[config.mk]
export PLATFORM = asap7
export DESIGN_NAME = rx_deserializer_flat
export DESIGN_NICKNAME = d
export VERILOG_FILES = /design/src/rtl/serdes_pkg.sv /design/src/rtl/rx_deserializer_if.sv /design/src/rtl/rx_word_buffer.sv /design/src/rtl/rx_deserializer.sv /design/src/flat_wrapper.sv
export SDC_FILE = /design/constraint.sdc
export NUM_CORES = 1
export LEC_CHECK = 0
export BUFFER_PORTS_ARGS = -buffer_cell BUFx2_ASAP7_75t_R
export CAP_MARGIN = 20
export CORE_AREA = 2 2 8.6 8.8
export CORNER = TC
export DETAILED_ROUTE_END_ITERATION = 12
export DIE_AREA = 0 0 10.6 10.8
export PLACE_DENSITY_LB_ADDON = 0.2
export SLEW_MARGIN = 20
export SYNTH_ARGS = -nofsm -noshare
export SYNTH_HDL_FRONTEND = slang
export SYNTH_SLANG_ARGS = --single-unit
[constraint.sdc]
# times in ps, capacitances in fF
create_clock -name clk -period 505 [get_ports clk]
set_input_delay 25.25 -clock clk [delete_from_list [all_inputs] [get_ports clk]]
set_output_delay 25.25 -clock clk [all_outputs]
set_load 1 [all_outputs]
[src/rtl/serdes_pkg.sv]
// Shared serdes types and constants.
// Used by both the receive and transmit sides.
package serdes_pkg;

  typedef enum logic {
    RX_IDLE,
    RX_RECEIVING
  } rx_state_e;

  localparam int SERDES_WIDTH_DEFAULT = 8;

endpackage

[src/rtl/rx_deserializer_if.sv]
// Serial input, parallel output and status bundle
// for the receive deserializer.
interface rx_deserializer_if
  import serdes_pkg::*;
#(
  parameter int WIDTH = SERDES_WIDTH_DEFAULT
);

  logic             serial_in;
  logic             serial_valid;
  logic [WIDTH-1:0] data_out;
  logic             data_valid;
  logic             data_ready;
  logic             busy;
  logic             frame_error;
  logic             overrun;
  logic             overrun_clr;

  modport slave (
    input  serial_in,
    input  serial_valid,
    input  data_ready,
    input  overrun_clr,
    output data_out,
    output data_valid,
    output busy,
    output frame_error,
    output overrun
  );

  modport master (
    output serial_in,
    output serial_valid,
    output data_ready,
    output overrun_clr,
    input  data_out,
    input  data_valid,
    input  busy,
    input  frame_error,
    input  overrun
  );

endinterface

[src/rtl/rx_word_buffer.sv]
// One-entry output register with valid/ready handshake
// and sticky overrun flag.
module rx_word_buffer
  import serdes_pkg::*;
#(
  parameter int WIDTH = SERDES_WIDTH_DEFAULT
) (
  input  logic             clk,
  input  logic             rst,
  input  logic             load,
  input  logic [WIDTH-1:0] word,
  input  logic             ready,
  input  logic             overrun_clr,
  output logic [WIDTH-1:0] data,
  output logic             valid,
  output logic             overrun
);

  logic xfer;
  logic drop;

  assign xfer = valid && ready;
  assign drop = load && valid && !ready;

  always_ff @(posedge clk) begin
    if (rst) begin
      data  <= '0;
      valid <= 1'b0;
    end else if (load && (!valid || xfer)) begin
      data  <= word;
      valid <= 1'b1;
    end else if (xfer) begin
      valid <= 1'b0;
    end
  end

  // Set wins over clear when both land together.
  always_ff @(posedge clk) begin
    if (rst) begin
      overrun <= 1'b0;
    end else if (drop) begin
      overrun <= 1'b1;
    end else if (overrun_clr) begin
      overrun <= 1'b0;
    end
  end

endmodule

[src/rtl/rx_deserializer.sv]
// Serial-to-parallel receiver, LSB first, with
// mid-word gap timeout and one-entry output buffer.
module rx_deserializer
  import serdes_pkg::*;
#(
  parameter int WIDTH       = SERDES_WIDTH_DEFAULT,
  parameter int GAP_TIMEOUT = 4
) (
  input  logic              clk,
  input  logic              rst,
  rx_deserializer_if.slave  bus
);

  localparam int CW = $clog2(WIDTH);
  localparam int GW = $clog2(GAP_TIMEOUT + 1);
  localparam logic [CW-1:0] LAST_BIT = CW'(WIDTH - 1);
  localparam logic [GW-1:0] GAP_LAST = GW'(GAP_TIMEOUT - 1);

  rx_state_e        state, state_n;
  logic [CW-1:0]    cnt, cnt_n;
  logic [GW-1:0]    gap, gap_n;
  logic [WIDTH-1:0] shift, shift_n;
  logic [WIDTH-1:0] word;
  logic             done;
  logic             abort;
  logic             frame_error;

  always_ff @(posedge clk) begin
    if (rst) begin
      state       <= RX_IDLE;
      cnt         <= '0;
      gap         <= '0;
      shift       <= '0;
      frame_error <= 1'b0;
    end else begin
      state       <= state_n;
      cnt         <= cnt_n;
      gap         <= gap_n;
      shift       <= shift_n;
      frame_error <= abort;
    end
  end

  always_comb begin
    state_n = state;
    cnt_n   = cnt;
    gap_n   = gap;
    shift_n = shift;
    word    = '0;
    done    = 1'b0;
    abort   = 1'b0;
    unique case (state)
      RX_IDLE: begin
        if (bus.serial_valid) begin
          shift_n    = '0;
          shift_n[0] = bus.serial_in;
          cnt_n      = CW'(1);
          gap_n      = '0;
          state_n    = RX_RECEIVING;
        end
      end
      RX_RECEIVING: begin
        if (bus.serial_valid) begin
          shift_n[cnt] = bus.serial_in;
          gap_n        = '0;
          // Last bit hands the word straight to the buffer.
          if (cnt == LAST_BIT) begin
            done    = 1'b1;
            word    = shift_n;
            shift_n = '0;
            cnt_n   = '0;
            state_n = RX_IDLE;
          end else begin
            cnt_n = cnt + CW'(1);
          end
        end else if (gap == GAP_LAST) begin
          abort   = 1'b1;
          shift_n = '0;
          cnt_n   = '0;
          gap_n   = '0;
          state_n = RX_IDLE;
        end else begin
          gap_n = gap + GW'(1);
        end
      end
    endcase
  end

  assign bus.busy        = (state == RX_RECEIVING);
  assign bus.frame_error = frame_error;

  rx_word_buffer #(
    .WIDTH (WIDTH)
  ) u_buf (
    .clk         (clk),
    .rst         (rst),
    .load        (done),
    .word        (word),
    .ready       (bus.data_ready),
    .overrun_clr (bus.overrun_clr),
    .data        (bus.data_out),
    .valid       (bus.data_valid),
    .overrun     (bus.overrun)
  );

endmodule

[src/flat_wrapper.sv]
// flat-port wrapper written by rule: the top's interface ports become plain ports
module rx_deserializer_flat import serdes_pkg::*;
#(
  parameter int WIDTH       = SERDES_WIDTH_DEFAULT,
  parameter int GAP_TIMEOUT = 4
)
  (clk, rst, bus_serial_in, bus_serial_valid, bus_data_ready, bus_overrun_clr, bus_data_out, bus_data_valid, bus_busy, bus_frame_error, bus_overrun);
  rx_deserializer_if #(.WIDTH(WIDTH)) bus_i ();
  input  logic clk;
  input  logic rst;
  input wire logic [$bits(bus_i.serial_in)-1:0] bus_serial_in;
  input wire logic [$bits(bus_i.serial_valid)-1:0] bus_serial_valid;
  input wire logic [$bits(bus_i.data_ready)-1:0] bus_data_ready;
  input wire logic [$bits(bus_i.overrun_clr)-1:0] bus_overrun_clr;
  output wire logic [$bits(bus_i.data_out)-1:0] bus_data_out;
  output wire logic [$bits(bus_i.data_valid)-1:0] bus_data_valid;
  output wire logic [$bits(bus_i.busy)-1:0] bus_busy;
  output wire logic [$bits(bus_i.frame_error)-1:0] bus_frame_error;
  output wire logic [$bits(bus_i.overrun)-1:0] bus_overrun;
  assign bus_i.serial_in = bus_serial_in;
  assign bus_i.serial_valid = bus_serial_valid;
  assign bus_i.data_ready = bus_data_ready;
  assign bus_i.overrun_clr = bus_overrun_clr;
  assign bus_data_out = bus_i.data_out;
  assign bus_data_valid = bus_i.data_valid;
  assign bus_busy = bus_i.busy;
  assign bus_frame_error = bus_i.frame_error;
  assign bus_overrun = bus_i.overrun;
  rx_deserializer #(.WIDTH(WIDTH), .GAP_TIMEOUT(GAP_TIMEOUT)) u_core (.clk(clk), .rst(rst), .bus(bus_i));
endmodule
[asap7_excerpts/config.mk]
# Excerpt of asap7/config.mk
# The design's config.mk overrides what is set with ?=.
export DONT_USE_CELLS          = *x1p*_ASAP7* *xp*_ASAP7*
export DONT_USE_CELLS          += SDF* ICG*
export IO_PLACER_H             ?= M4
export IO_PLACER_V             ?= M5
export PLACE_DENSITY ?= 0.60
export MIN_ROUTING_LAYER       ?= M2
export MIN_CLK_ROUTING_LAYER   ?= M4
export MAX_ROUTING_LAYER       ?= M7
[asap7_excerpts/tech.lef]
# Excerpt of asap7/lef/asap7_tech_1x_201209.lef
LAYER M1
  TYPE ROUTING ;
  DIRECTION VERTICAL ;
  PITCH 0.036 ;
  WIDTH 0.018 ;
END M1
LAYER M2
  TYPE ROUTING ;
  DIRECTION HORIZONTAL ;
  WIDTH 0.018 ;
  PITCH 0.045 0.036 ;
END M2
LAYER M3
  TYPE ROUTING ;
  DIRECTION VERTICAL ;
  PITCH 0.036 ;
  WIDTH 0.018 ;
END M3
LAYER M4
  TYPE ROUTING ;
  DIRECTION HORIZONTAL ;
  PITCH 0.048 ;
  WIDTH 0.024 ;
END M4
LAYER M5
  TYPE ROUTING ;
  DIRECTION VERTICAL ;
  PITCH 0.048 ;
  WIDTH 0.024 ;
END M5
LAYER M6
  TYPE ROUTING ;
  DIRECTION HORIZONTAL ;
  PITCH 0.064 ;
  WIDTH 0.032 ;
END M6
LAYER M7
  TYPE ROUTING ;
  DIRECTION VERTICAL ;
  PITCH 0.064 ;
  WIDTH 0.032 ;
  TYPE ROUTING ;
  DIRECTION VERTICAL ;
END M7
# Excerpt of asap7/lef/asap7sc7p5t_28_R_1x_220121a.lef
SITE asap7sc7p5t
  CLASS CORE ;
  SIZE 0.054 BY 0.270 ;
END asap7sc7p5t
[asap7_excerpts/setRC.tcl]
# Excerpt of asap7/setRC.tcl
# kohm/um and fF/um, for estimates until the routed wires are extracted.
set_layer_rc -layer M2 -resistance 4.62311E-02 -capacitance 1.84542E-01
set_layer_rc -layer M3 -resistance 3.63251E-02 -capacitance 1.53955E-01
set_layer_rc -layer M4 -resistance 2.03083E-02 -capacitance 1.89434E-01
set_layer_rc -layer M5 -resistance 1.93005E-02 -capacitance 1.71593E-01
set_layer_rc -layer M6 -resistance 1.18619E-02 -capacitance 1.76146E-01
set_layer_rc -layer M7 -resistance 1.25311E-02 -capacitance 1.47030E-01
set_wire_rc -signal -resistance 3.23151E-02 -capacitance 1.73323E-01
set_wire_rc -clock -resistance 5.13971E-02 -capacitance 1.44549E-01
[asap7_excerpts/cells.lib]
/* Parts of the Liberty data used for synthesis and timing (excerpt, values as in the source). It
   holds, for a selection of cell families, the type with the most instances after synthesis of run
   1. It also covers part of the worst setup path after layout of run 1. Some of that path's arcs
   have their delay table, with only the index points near the path's slews and loads. Units and
   nominal conditions, the same in each file, are given once. Other cells, attributes and tables are
   omitted. */
/* asap7/lib/NLDM/asap7sc7p5t_AO_RVT_TT_nldm_211120.lib.gz */
library (asap7sc7p5t_AO_RVT_TT_nldm_211120) {
  delay_model : table_lookup;
  capacitive_load_unit (1,ff);
  leakage_power_unit : "1pW";
  time_unit : "1ps";
  voltage_unit : "1V";
  nom_temperature : 25;
  nom_voltage : 0.7;
  operating_conditions (PVT_0P7V_25C) {
    process : 1;
    temperature : 25;
    voltage : 0.7;
  }
  lu_table_template (delay_template_7x7_x1) {
    variable_1 : input_net_transition;
    variable_2 : total_output_net_capacitance;
  }
  cell (AOI21x1_ASAP7_75t_R) {
    area : 0.11664;
    pin (Y) {
      direction : output;
      function : "(!A1 * !B) + (!A2 * !B)";
      timing () {
        related_pin : "A1";
        timing_sense : negative_unate;
        timing_type : combinational;
        cell_rise (delay_template_7x7_x1) {
          index_1 ("10, 20");
          index_2 ("0.36, 0.72");
          values ( \
            "9.4793, 11.0027", \
            "11.3523, 13.1862" \
          );
        }
      }
    }
    pin (A1) {
      direction : input;
      capacitance : 1.11252;
    }
    pin (A2) {
      direction : input;
      capacitance : 0.963289;
    }
    pin (B) {
      direction : input;
      capacitance : 1.13437;
    }
  }
}
/* asap7/lib/NLDM/asap7sc7p5t_INVBUF_RVT_TT_nldm_220122.lib.gz */
library (asap7sc7p5t_INVBUF_RVT_TT_nldm_211120) {
  cell (INVx1_ASAP7_75t_R) {
    area : 0.04374;
    leakage_power () {
      value : 51.1588;
    }
    pin (Y) {
      direction : output;
      function : "!A";
    }
    pin (A) {
      direction : input;
      capacitance : 0.619928;
    }
  }
}
/* asap7/lib/NLDM/asap7sc7p5t_SEQ_RVT_TT_nldm_220123.lib */
library (asap7sc7p5t_SEQ_RVT_TT_nldm_220123) {
  lu_table_template (delay_template_7x7) {
    variable_1 : input_net_transition;
    variable_2 : total_output_net_capacitance;
  }
  cell (DFFHQNx1_ASAP7_75t_R) {
    area : 0.2916;
    leakage_power () {
      value : 229.737;
    }
    pin (QN) {
      direction : output;
      function : "IQN";
      timing () {
        related_pin : "CLK";
        timing_sense : non_unate;
        timing_type : rising_edge;
        cell_fall (delay_template_7x7) {
          index_1 ("20, 40, 80, 160");
          index_2 ("11.52, 23.04");
          values ( \
            "97.0178, 135.181", \
            "102.663, 140.816", \
            "110.403, 148.556", \
            "120.85, 159.017" \
          );
        }
      }
    }
    pin (CLK) {
      direction : input;
      capacitance : 0.474736;
    }
    pin (D) {
      direction : input;
      capacitance : 0.558822;
    }
    ff (IQN,IQNN) {
      clocked_on : "CLK";
      next_state : "!D";
    }
  }
}
/* asap7/lib/NLDM/asap7sc7p5t_SIMPLE_RVT_TT_nldm_211120.lib.gz */
library (asap7sc7p5t_SIMPLE_RVT_TT_nldm_211120) {
  lu_table_template (delay_template_7x7_x1) {
    variable_1 : input_net_transition;
    variable_2 : total_output_net_capacitance;
  }
  cell (NOR2x1_ASAP7_75t_R) {
    area : 0.08748;
    leakage_power () {
      value : 82.0628;
    }
    pin (Y) {
      direction : output;
      function : "(!A * !B)";
    }
    pin (A) {
      direction : input;
      capacitance : 1.00136;
    }
    pin (B) {
      direction : input;
      capacitance : 1.01718;
    }
  }
  cell (OR3x1_ASAP7_75t_R) {
    area : 0.08748;
    leakage_power () {
      value : 98.7865;
    }
    pin (Y) {
      direction : output;
      function : "(A) + (B) + (C)";
      timing () {
        related_pin : "A";
        timing_sense : positive_unate;
        timing_type : combinational;
        cell_fall (delay_template_7x7_x1) {
          index_1 ("40, 80, 160");
          index_2 ("0.72, 1.44, 2.88");
          values ( \
            "35.1281, 38.7962, 44.7739", \
            "43.2963, 47.0516, 53.1983", \
            "55.0486, 59.0514, 65.3853" \
          );
        }
      }
      timing () {
        related_pin : "C";
        timing_sense : positive_unate;
        timing_type : combinational;
        cell_fall (delay_template_7x7_x1) {
          index_1 ("80, 160");
          index_2 ("1.44, 2.88, 5.76");
          values ( \
            "43.9123, 50.0861, 60.5315", \
            "51.9898, 58.5046, 69.3361" \
          );
        }
      }
    }
    pin (A) {
      direction : input;
      capacitance : 0.591509;
    }
    pin (B) {
      direction : input;
      capacitance : 0.553062;
    }
    pin (C) {
      direction : input;
      capacitance : 0.553348;
    }
  }
  cell (OR4x2_ASAP7_75t_R) {
    area : 0.11664;
    pin (Y) {
      direction : output;
      function : "(A) + (B) + (C) + (D)";
      timing () {
        related_pin : "C";
        timing_sense : positive_unate;
        timing_type : combinational;
        cell_fall (delay_template_7x7_x1) {
          index_1 ("20, 40");
          index_2 ("11.52, 23.04, 46.08");
          values ( \
            "71.9651, 92.6426, 131.021", \
            "75.8111, 96.4744, 134.856" \
          );
        }
      }
    }
    pin (A) {
      direction : input;
      capacitance : 0.594252;
    }
    pin (B) {
      direction : input;
      capacitance : 0.551577;
    }
    pin (C) {
      direction : input;
      capacitance : 0.548324;
    }
    pin (D) {
      direction : input;
      capacitance : 0.565738;
    }
  }
}
After elaboration in Yosys (flattened, before gate mapping)
Cells that the tools add are included.
- word-level logic and storage cells: 62
- register bits after elaboration: 26
- bits of input ports: 6
- output and inout bits: 12
- $add $sub $neg: 2
- bitwise operators: 1
- reduce and logical (&&, ||, !) cells: 12
- multiplexer cells: 33
- magnitude comparators: 2
- equality and inequality tests: 4
- operators with widths (kind ; number):
    8-bit two-way mux ; 7
    3-bit two-way mux ; 7
    8-bit one-hot mux with 2 select lines ; 1
    1-bit two-way mux ; 13
    3-bit one-hot mux with 2 select lines ; 2
    8-bit bitwise mux ; 1
    3-bit by 1-bit adder with 3-bit output, second input constant ; 2
    1-bit logical AND ; 5
    3-bit by 4-bit < comparator with 1-bit output, second input constant ; 1
    2-bit nonzero test ; 2
    1-bit demux with 3-bit select ; 1
    3-bit by 2-bit equality test with 1-bit output, second input constant ; 1
    3-bit equality test, second input constant ; 1
    3-bit by 1-bit greater-or-equal comparator with 1-bit output, second input constant ; 1
    3-bit != test, second input constant ; 1
    3-bit OR reduction ; 1
    1-bit logical NOT ; 2
    2-bit != test, second input constant ; 1
    1-bit one-hot mux with 2 select lines ; 1
    2-bit AND reduction ; 1
    1-bit logical OR ; 1
    1-bit inverter ; 1

Longest topological paths before layout
Gate-level depths: netlist of run 1.
- word-level depth: 8
- depth in mapped cells: 5
- mapped depth without buffers: 4

Modules after synthesis
From an unflattened synthesis of run 1, not the netlist that was laid out.
- cells, all modules: 161
- area total of the unflattened synthesis: 19.493 um^2
- modules (own cells, without submodules) (module ; cells each ; sequential area each (um^2) ; instances ; area each (um^2)):
    rx_deserializer ; 116 ; 4.374 ; 1 ; 13.661
    rx_word_buffer ; 45 ; 2.916 ; 1 ; 5.832

Worst setup path before layout of run 1
OpenSTA, ideal clock, no wires.
- path type: register -> register
- start point: register u_core.cnt[1]
- end point: register u_core.u_buf.data[4]
- clock period less this slack: 248.1 ps
- required time: 483.5 ps
- library setup time: 21.5 ps
- buffers on the path: 1
- stages on the path, launching flop included: 6
- arrival: 226.6 ps
- slack: 256.9 ps
- cells stage by stage: DFFHQNx1 OR3x1 OR4x2 BUFx6f OR3x1 AOI21x1
- word-level cells in the longest chain between the ends: 8
- elaborated cells on any way between the ends: 14
- those cells by class: order compare (2); eq/ne (1); mux (9); reduce/logical (2)
- ends and longest elaborated chain (what ; RTL line ; RTL):
    start: declaration ; rx_deserializer.sv:20 ; logic [CW-1:0] cnt, cnt_n;
    start signal: assignment ; rx_deserializer.sv:37 ; cnt <= cnt_n;
    3-bit by 4-bit < comparator with 1-bit output (not written as such) or 3-bit by 1-bit greater-or-equal comparator with 1-bit output (tied branches) ; rx_deserializer.sv:64 ; shift_n[cnt] = bus.serial_in;
    1-bit logical AND (not written as such) ; rx_deserializer.sv:64 ;
    1-bit two-way mux (not written as such) ; rx_deserializer.sv:64 ;
    1-bit demux with 3-bit select ; rx_deserializer.sv:64 ;
    8-bit bitwise mux ; rx_deserializer.sv:64 ;
    8-bit two-way mux ; rx_deserializer.sv:67 ; if (cnt == LAST_BIT) begin
    8-bit two-way mux ; rx_deserializer.sv:63 ; if (bus.serial_valid) begin
    8-bit two-way mux ; rx_deserializer.sv:52 ; unique case (state)
    end signal: assignment ; rx_word_buffer.sv:30 ; data <= word;
    end: declaration ; rx_word_buffer.sv:14 ; output logic [WIDTH-1:0] data,
Several ways; a longest one is shown, not always the timed one.
A chain may end at the register's enable or synchronous reset.

Final worst setup path of run 1
- start point: register u_core.cnt[1]
- end point: register u_core.u_buf.data[1]
The elaborated chain is that of the path after synthesis.

The excerpt's cells in the synthesized netlist of run 1
- instances and area (cell ; number ; area (um^2)):
    DFFHQNx1 ; 25 ; 7.290
    INVx1 ; 22 ; 0.962
    NOR2x1 ; 13 ; 1.137
    OR3x1 ; 11 ; 0.962
    AOI21x1 ; 10 ; 1.166
    OR4x2 ; 1 ; 0.117
    types not in the excerpt (22) ; 63 ; 6.998
    total ; 145 ; 18.633

Worst setup path after layout of run 1, arc by arc
With extracted wires. A load is pins plus wire; the timer also models wire resistance, so a delay can differ from the table's value at that load.
- path type: register -> register
- clock arrival at the launching flip-flop: 51.9 ps
- arcs (cell ; timing arc ; edge in and out ; input wire delay (ps) ; input slew (ps) ; fanout ; output load (fF) ; arc delay (ps)):
    DFFHQNx1 ; CLK -> QN ; rise -> fall ; 0.0 ; 49.4 ; 14 ; 11.87 ; 105.0
    OR3x1 ; C -> Y ; fall -> fall ; 1.2 ; 96.1 ; 3 ; 2.48 ; 50.0
    OR4x2 ; C -> Y ; fall -> fall ; 0.2 ; 26.0 ; 15 ; 13.73 ; 74.7
    OR3x1 ; A -> Y ; fall -> fall ; 4.7 ; 65.8 ; 1 ; 1.22 ; 42.9
    AOI21x1 ; A1 -> Y ; fall -> rise ; 0.1 ; 16.6 ; 1 ; 0.62 ; 12.0
- arrival: 342.7 ps
- required time: 541.3 ps
- slack: 198.6 ps

==> impl_metrics.tcl, run 1 <==
set metrics [dict create \
    outcome "finished clean" \
    drtIter0Drc 30 \
    synth_cells 145 \
    nNetsFinal 168 \
    hold_viol 0 \
    routabilityCongestion 0.497 \
    placed_area_um2 20.6 \
    power_leakage_nw 18.5 \
    grt_max_degree 18 \
    drtAntennaViolNets 0 \
    rsz0062_at_grt "false" \
    post-cts-setup-buffers 0 \
    worstMarginPinSlew_ps 118 \
    die_w_um 10.6 \
    synth_most_common_cell "DFFHQNx1" \
    hp-class "in2reg" \
    yosysTopAreaCell "DFFHQNx1" \
    grt_pass1_vias 1208 \
    synth_flop_cell "DFFHQNx1" \
    worstPathArrival_ps 343 \
    port_buffers 17 \
    synthDistinctLibCells 28 \
    cap_violations 0 \
    synthArstFlopShare 0 \
    die_h_um 10.8 \
    n_antenna_cell 0 \
    yosysTopAreaCellShare 0.391 \
    cts_buffers 3 \
    synth_area_leaders "DFFHQNx1 (39%), AOI21x1 (6.3%), NOR2x1 (6.1%)" \
    cp.required_ps 541 \
    initial_core_util 0.440 \
    grt_overflow 0 \
    fin_crit_sh 0.607 \
    row_count 24 \
    fin_skew_ps 6.33 \
    drc 0 \
    cp_max_fo 15 \
    layout-drive-gt1-share 0.317 \
    endpoint_kind "flop" \
    crit_type "reg2reg" \
    rrSetupSlack_ps 199 \
    area_delta_synth_final_pct 15.3 \
    viasPerCell 6.05 \
    maxSlewViolCount 0 \
    dr.pass1.iters 2 \
    clk_latency_ps 53 \
    cts.sinks 25 \
    final_cell_area_um2 21.5 \
    grt_usage 0.0380 \
    fmax_mhz 3260 \
    wl_um 335 \
    syn-cell-area_um2 18.6 \
    min_period_ps 306 \
    worstSetupStartpointType "flop" \
    htreeDepth 1 \
    netlist_top_cells_count "DFFHQNx1 (25), INVx1 (22), NOR2x1 (13)" \
    cts_tree "done" \
    clockBufferDepth 2 \
    powerDensity_mw_per_mm2 5440 \
    syn-num-nets 151 \
    final_util 0.508 \
    syn_area_per_cell_um2 0.129 \
    core_um2 42.3 \
    clkTransAtPathRegs_ps 50 \
    dieArea_um2 114 \
    setup_viol 0 \
    wire_per_inst_um 1.60 \
    yosysWarnings 1 \
    vias 1265 \
    grt_pass1_wl_um 566 \
    ys_ff_latch 25 \
    power_w 0.000117 \
    slew_headroom 0.630 \
    cts_root_buffer "BUFx2" \
    fin_setup_tns_ps 0 \
    io_pins 18 \
    vdd_drop_max_mv 1.62 \
    dp_hpwl_um 245 \
    ys_seq_area_frac 0.391 \
    hold_slack_ps 3.80 \
]
## path summary, 6_finish.rpt
| path | startpoint | endpoint | depth (start not counted) |
|---|---|---|---|
| hold / removal | bus_overrun_clr | u_core.u_buf.overrun$_SDFFE_PP0P_ | 4 |
| hold reg to reg | u_core.u_buf.data[3]$_SDFFE_PP0P_ | u_core.u_buf.data[3]$_SDFFE_PP0P_ | 1 |
| setup / recovery | u_core.cnt[1]$_SDFFE_PP0P_ | u_core.u_buf.data[1]$_SDFFE_PP0P_ | 4 |
| setup reg to reg | u_core.cnt[1]$_SDFFE_PP0P_ | u_core.u_buf.data[1]$_SDFFE_PP0P_ | 4 |
## through the flow
stage	instances	setup slack, ps
2_1_floorplan	145	257
3_3_place_gp	202	213
3_5_place_dp	202	209
4_1_cts	208	200
5_1_grt	209	188
6_report	209	199
## layout by cell type, fill, tap and decap left out, types with 2 or more instances in the layout
cell type,netlist,layout
AOI21x1,10,10
NOR2x1,13,13
OR2x2,4,4
INVx1,22,22
NAND2x1,9,9
BUFx2,7,23
AND3x1,6,6
AND2x2,4,4
OA31x2,3,3
DFFHQNx1,25,25
OA33x2,5,5
OA211x2,2,2
NAND3x1,2,2
AND4x1,5,5
AO21x1,3,3
OA21x2,3,3
OR3x1,11,11
## state kept, by name (all words and copies together), names as in the netlist
register	cells
u_core.u_buf.data	8
u_core.cnt	3
u_core.shift	7
u_core.bus.frame_error	1
u_core.gap	3
u_core.u_buf.overrun	1
u_core.u_buf.valid	1
u_core.bus.busy	1
## critical path, stage by stage, from the launching register on
cell and delay, ps:
DFFHQNx1 105, OR3x1 50, OR4x2 75, OR3x1 43, AOI21x1 12
## final cells by class
class | count | area (um^2)
Inverter | 23 | 1.02
Timing Repair Buffer | 20 | 1.46
Sequential cell | 25 | 7.29
Fill cell | 240 | 20.8
Clock buffer | 4 | 0.656
Multi-Input combinational cell | 89 | 9.67
Tap cell | 48 | 1.40
## logic make-up (layout without fill, tap and decap cells)
group,Yosys count,in the layout,synth area share
AOI/OAI and AO/OA,30,30,0.218
xor gates and xnor gates,2,2,0.0172
buffers and inverters,31,47,0.0900
DFF,25,25,0.391
and+or+nand+nor,57,57,0.284
## power breakdown
| group | switching (W) | total (W) | internal, W | leakage, nW |
|---|---|---|---|---|
| registers | 0.00000192 | 0.0000608 | 0.0000589 | 5.50 |
| logic | 0.00000574 | 0.0000103 | 0.00000452 | 12.0 |
| clock network | 0.0000200 | 0.0000458 | 0.0000258 | 0.921 |
## layer usage
layer  vias to the layer above  routed length [um]  track usage
M7                           -                   0            0
M6                           0                   0            0
M5                           0                   4      0.00927
M4                           8                  30       0.0149
M3                          56                 160       0.0750
M2                         674                 140       0.0848
M1                         527                   -            -
## timing repair
| item | in CTS | in global routing |
|---|---|---|
| hold buffers | 2 | 1 |
| endpoints found under the hold margin | 2 | 1 |
| gates resized for setup | 0 | 0 |
(Power assumes the default switching activity.)
==> run 2, diff against run 1 <==
Settings changed: ABC_AREA set to 1, CORE_AREA 2 2 8.6 8.8 to 2 2 9.2 9.4, DIE_AREA 0 0 10.6 10.8 to 0 0 11.2 11.4.
Clock period 505 ps to 270 ps, I/O delays scaled along.
==> impl_metrics.tcl, run 2 <==
set metrics [dict create \
    syn_area_per_cell_um2 0.121 \
    drtIter0Drc 18 \
    comb_power_share 0.127 \
    ys_ff_latch 25 \
    slew_headroom 0.715 \
    fmax_mhz 4270 \
    dr.pass1.iters 2 \
    synth_flop_cell "DFFHQNx1" \
    area_delta_synth_final_pct 15.5 \
    switchingPower_w 0.0000589 \
    placed_area_um2 24.5 \
    grt_pass1_wl_um 658 \
    layout-drive-gt1-share 0.268 \
    synth_fa_ha_area_frac 0 \
    critPathTopFamily "flip-flops" \
    power_leakage_nw 22.2 \
    final_util 0.515 \
    drtAntennaViolNets 0 \
    worstSetupStartpointType "flop" \
    clockBufferDepth 2 \
    slowest_stage "DFFHQNx1" \
    nNetsFinal 216 \
    dp_hpwl_um 310 \
    synth_cells 184 \
    synth_compound_area_frac 0.263 \
    p_clk_frac 0.376 \
    yosysTopAreaCell "DFFHQNx1" \
    cts_tree "done" \
    vias 1469 \
    post-cts-setup-buffers 0 \
    row_count 26 \
    reg.largest.list "u_core.u_buf.data (8), u_core.shift (7)" \
    synth_area_leaders "DFFHQNx1 (33%), OAI21x1 (14%), NOR2x1 (10%)" \
    core_um2 50.0 \
    htreeDepth 1 \
    maxSlewViolCount 0 \
    slowest_delay_ps 92 \
    crit_chain "NOR3x2 -> NOR2x2 -> OAI21x1 -> AOI21x1" \
    clk_latency_ps 53 \
    wire_per_inst_um 1.46 \
    final_cell_mix "BUFx2 (28), INVx1 (26), NOR2x1 (26), OAI21x1 (26), DFFHQNx1 (25)" \
    synth_comb_area_leader "simple AND/OR/NAND/NOR gates" \
    largest_reg_flops 8 \
    initial_core_util 0.446 \
    fin_crit_sh 0.867 \
    worstMarginPinSlew_ps 91.1 \
    die_w_um 11.2 \
    ys_seq_area_frac 0.327 \
    outcome "finished clean" \
    die_h_um 11.4 \
    min_period_ps 234 \
    placed_cells 249 \
    clkTransAtPathRegs_ps 50 \
    setup_viol 0 \
    grt_pass1_vias 1472 \
    syn-cell-area_um2 22.3 \
    rrSetupSlack_ps 36 \
    cp.required_ps 307 \
    yosysTopAreaCellShare 0.327 \
    cts_root_buffer "BUFx2" \
    dieArea_um2 128 \
    postCtsHoldBufs 8 \
    final_cells 261 \
    largest_register "u_core.u_buf.data" \
    power_w 0.000227 \
    final_common_cell "BUFx2" \
    seqPwrFrac 0.497 \
    grt_overflow 0 \
    synthArstFlopShare 0 \
    hp-class "in2reg" \
    netlist_top_cells_count "INVx1 (26), NOR2x1 (26), OAI21x1 (26)" \
    r2r_start "u_core.cnt[1]$_SDFFE_PP0P_" \
    cap_violations 0 \
    intPower_w 0.000168 \
    worst-path-buf-inv 0 \
    post_cts_resized 0 \
    r2r_end "u_core.cnt[2]$_SDFFE_PP0P_" \
    cts.sinks 25 \
    grt_usage 0.0383 \
    syn-num-nets 190 \
    crit_type "reg2reg" \
    grt_max_degree 16 \
    min_to "u_core.u_buf.data[7]$_SDFFE_PP0P_" \
    endpoint_kind "flop" \
    viasPerCell 5.63 \
    cts_buffers 3 \
    powerDensity_mw_per_mm2 8810 \
    fin_skew_ps 6.37 \
    wl_um 381 \
    fin_setup_tns_ps 0 \
    nFillCells 268 \
    routabilityCongestion 0.517 \
    ff2ff_path_depth 4 \
    port_buffers 17 \
    rsz0062_at_grt "false" \
    io_pins 18 \
    vdd_drop_max_mv 2.79 \
    hold_viol 0 \
    cp_max_fo 8 \
    synthDistinctLibCells 23 \
    final_cell_area_um2 25.8 \
    n_antenna_cell 0 \
    hold_path_startpoint "bus_serial_in" \
    p_sw_frac 0.259 \
    yosysWarnings 1 \
    drc 0 \
    worstPathArrival_ps 271 \
    yosys.area_share.simple 0.305 \
    synthXorXnorAreaFrac 0 \
    holdPathStages 4 \
]
[run 2: worst max-delay path by stage]
stage                          startpoint                                 to  slack [ps]  cells past startpoint
3_3_place_gp   u_core.cnt[2]$_SDFFE_PP0P_  u_core.u_buf.data[3]$_SDFFE_PP0P_          42                      4
4_1_cts        u_core.cnt[0]$_SDFFE_PP0P_       u_core.shift[3]$_SDFFE_PP0P_          35                      6
2_1_floorplan  u_core.cnt[2]$_SDFFE_PP0P_  u_core.u_buf.data[5]$_SDFFE_PP0P_          62                      7
6_report       u_core.cnt[1]$_SDFFE_PP0P_         u_core.cnt[2]$_SDFFE_PP0P_          36                      4
3_5_place_dp   u_core.cnt[0]$_SDFFE_PP0P_       u_core.shift[3]$_SDFFE_PP0P_          39                      6
5_1_grt        u_core.cnt[1]$_SDFFE_PP0P_         u_core.cnt[2]$_SDFFE_PP0P_          28                      4
[run 2: tightest hold or removal path, cell delays in order]
cell and delay (ps):
BUFx2 15, BUFx2 26, OAI21x1 15, NOR2x1 9
[run 2: cells by family after synthesis]
family / count (synthesis)
AOI/OAI and AO/OA: 52
DFF: 25
buffers and inverters: 39
and+or+nand+nor: 68
[run 2: layer usage]
| metal | wire length [um] | vias up | GRT usage | part of all wire |
|---|---|---|---|---|
| M4 | 23 | 9 | 0.0107 | 0.060 |
| M7 | 0 | - | 0 | 0 |
| M6 | 0 | 0 | 0 | 0 |
| M3 | 188 | 53 | 0.0776 | 0.49 |
| M5 | 8 | 0 | 0.0100 | 0.021 |
| M1 | - | 629 | - | - |
| M2 | 160 | 778 | 0.0860 | 0.42 |
[run 2: layout make-up]
| class | count | area [um^2] | share of cell area |
|---|---|---|---|
| multi-input combinational | 120 | 12.7 | 0.492 |
| timing repair buffer | 29 | 2.17 | 0.0843 |
| clock buffer | 4 | 0.656 | 0.0255 |
| inverter | 31 | 1.46 | 0.0566 |
| sequential | 25 | 7.29 | 0.283 |
| tap | 52 | 1.52 | 0.0588 |
[run 2: power groups by stage]
stage                     Combinational (W)  Sequential, W   Clock, W
final                             0.0000289       0.000113  0.0000854
after global routing              0.0000305       0.000113  0.0000885
after CTS                         0.0000292       0.000113  0.0000862
after detailed placement          0.0000271       0.000118          0
after global placement            0.0000268       0.000118          0
after floorplan                   0.0000256       0.000116          0
[run 2: per-stage QoR]
stage | hold slack (ps) | worst slack [ps]
6_report | 4.10 | 36.0
5_1_grt | 6.61 | 28.2
4_1_cts | 5.85 | 34.9
3_5_place_dp | 47.8 | 38.8
3_3_place_gp | 46.5 | 42.5
2_1_floorplan | 29.9 | 62.4
==> run 3, diff against run 2 <==
Settings changed: CTS_BUF_LIST set to BUFx2_ASAP7_75t_R.
==> impl_metrics.tcl, run 3 (same netlist as run 2, synthesis figures left out) <==
set metrics [dict create \
    viasPerCell 5.66 \
    n_antenna_cell 0 \
    min_period_ps 234 \
    slowest_stage "DFFHQNx1" \
    ff_latch_area_um2 7.29 \
    slew_headroom 0.716 \
    cts_buffers 3 \
    grt_overflow 0 \
    drtAntennaViolNets 0 \
    nNetsFinal 216 \
    vias 1477 \
    routabilityCongestion 0.517 \
    grt_pass1_vias 1472 \
    vdd_drop_max_mv 2.13 \
    grt_pass1_wl_um 658 \
    fin_crit_sh 0.867 \
    final_cell_mix "BUFx2 (28), INVx1 (26), NOR2x1 (26), OAI21x1 (26), DFFHQNx1 (25)" \
    cap_violations 0 \
    core_um2 50.0 \
    final_common_cell "BUFx2" \
    row_count 26 \
    outcome "finished clean" \
    clk_latency_ps 53 \
    final_cell_area_um2 25.4 \
    hp-class "in2reg" \
    slowest_delay_ps 94 \
    setup_viol 0 \
    die_w_um 11.2 \
    wl_um 381 \
    drc 0 \
    nFillCells 273 \
    cp_max_fo 7 \
    crit_type "reg2reg" \
    dp_hpwl_um 310 \
    htreeDepth 1 \
    die_h_um 11.4 \
    final_util 0.508 \
    multi_input_comb_area_um2 12.7 \
    port_buffers 17 \
    power_leakage_nw 21.6 \
    fin_skew_ps 6.37 \
    dr.pass1.iters 2 \
    worstPathArrival_ps 275 \
    clkTransAtPathRegs_ps 50 \
    cp.required_ps 311 \
    placed_area_um2 24.5 \
    cts_root_buffer "BUFx2" \
    grt_usage 0.0383 \
    hold_slack_ps 4.18 \
    largest_reg_flops 8 \
    reg.largest.list "u_core.u_buf.data (8), u_core.shift (7)" \
    wire_per_inst_um 1.46 \
    fin_ws_ps 35.9 \
    post-cts-setup-buffers 0 \
    worstMarginPinSlew_ps 91.0 \
    fin_setup_tns_ps 0 \
    endpoint_kind "flop" \
    cts_tree "done" \
    grt_max_degree 16 \
    dieArea_um2 128 \
    cts.sinks 25 \
    clockBufferDepth 2 \
    fmax_mhz 4270 \
    dp_worst_setup_slack_ps 38.8 \
    initial_core_util 0.446 \
    cpMostUsedCell "NAND2x1" \
    drtIter0Drc 18 \
    rsz0062_at_grt "false" \
    maxSlewViolCount 0 \
    layout-drive-gt1-share 0.268 \
    post_cts_resized 0 \
    hold_viol 0 \
    io_pins 18 \
    powerDensity_mw_per_mm2 7570 \
    crit_chain "NOR2x1 -> NAND2x1 -> NAND2x1 -> INVx1 -> OAI21x1 -> AOI21x1" \
    worstSetupStartpointType "flop" \
    area_delta_synth_final_pct 13.9 \
    largest_register "u_core.u_buf.data" \
]
[run 3: path summary, 6_finish.rpt]
check,depth (start not counted),slack [ps],to,from
worst max-delay path,6,36,u_core.shift[3]$_SDFFE_PP0P_,u_core.cnt[0]$_SDFFE_PP0P_
worst min-delay path,4,4,u_core.u_buf.data[7]$_SDFFE_PP0P_,bus_serial_in
worst max register to register,6,36,u_core.shift[3]$_SDFFE_PP0P_,u_core.cnt[0]$_SDFFE_PP0P_
worst min register to register,1,62,u_core.bus.frame_error$_SDFF_PP0_,u_core.gap[2]$_SDFFE_PP0P_
[run 3: final cells by class]
| cell class | count | share of cell area |
|---|---|---|
| multi-input cells | 120 | 0.499 |
| flip-flops and latches | 25 | 0.287 |
| repair buffers | 29 | 0.0854 |
| well taps | 52 | 0.0596 |
| inverters | 31 | 0.0573 |
| clock buffers | 3 | 0.00860 |
| clock inverters | 1 | 0.00344 |
[run 3: layer usage]
metal	share of wire	wire, um	GRT usage
M3	0.49	188	0.0776
M2	0.42	161	0.0860
M5	0.021	8	0.0100
M4	0.060	23	0.0107
M7	0	0	0
M6	0	0	0
[run 3: repair_timing]
item	4_1_cts	5_1_grt
endpoints found under the hold margin	13	0
hold buffers	8	0
endpoints found under the setup margin	0	0
[run 3: per-stage QoR]
stage | power, W | instances
after floorplan | 0.000142 | 184
after global placement | 0.000145 | 249
after detailed placement | 0.000145 | 249
after CTS | 0.000194 | 261
after global routing | 0.000197 | 261
final | 0.000193 | 261
[run 3: report_power, final]
part | internal, W | switching [W] | total (W)
clock network | 0.0000135 | 0.0000373 | 0.0000508
registers | 0.000110 | 0.00000273 | 0.000113
logic | 0.00000993 | 0.0000189 | 0.0000289
[run 3: critical path, delay by kind of cell, from the launching register on]
kind	cells	cell delay (ps)
buffers and inverters	1	14
DFF	1	94
and+or+nand+nor	3	89
AOI/OAI and AO/OA	2	26
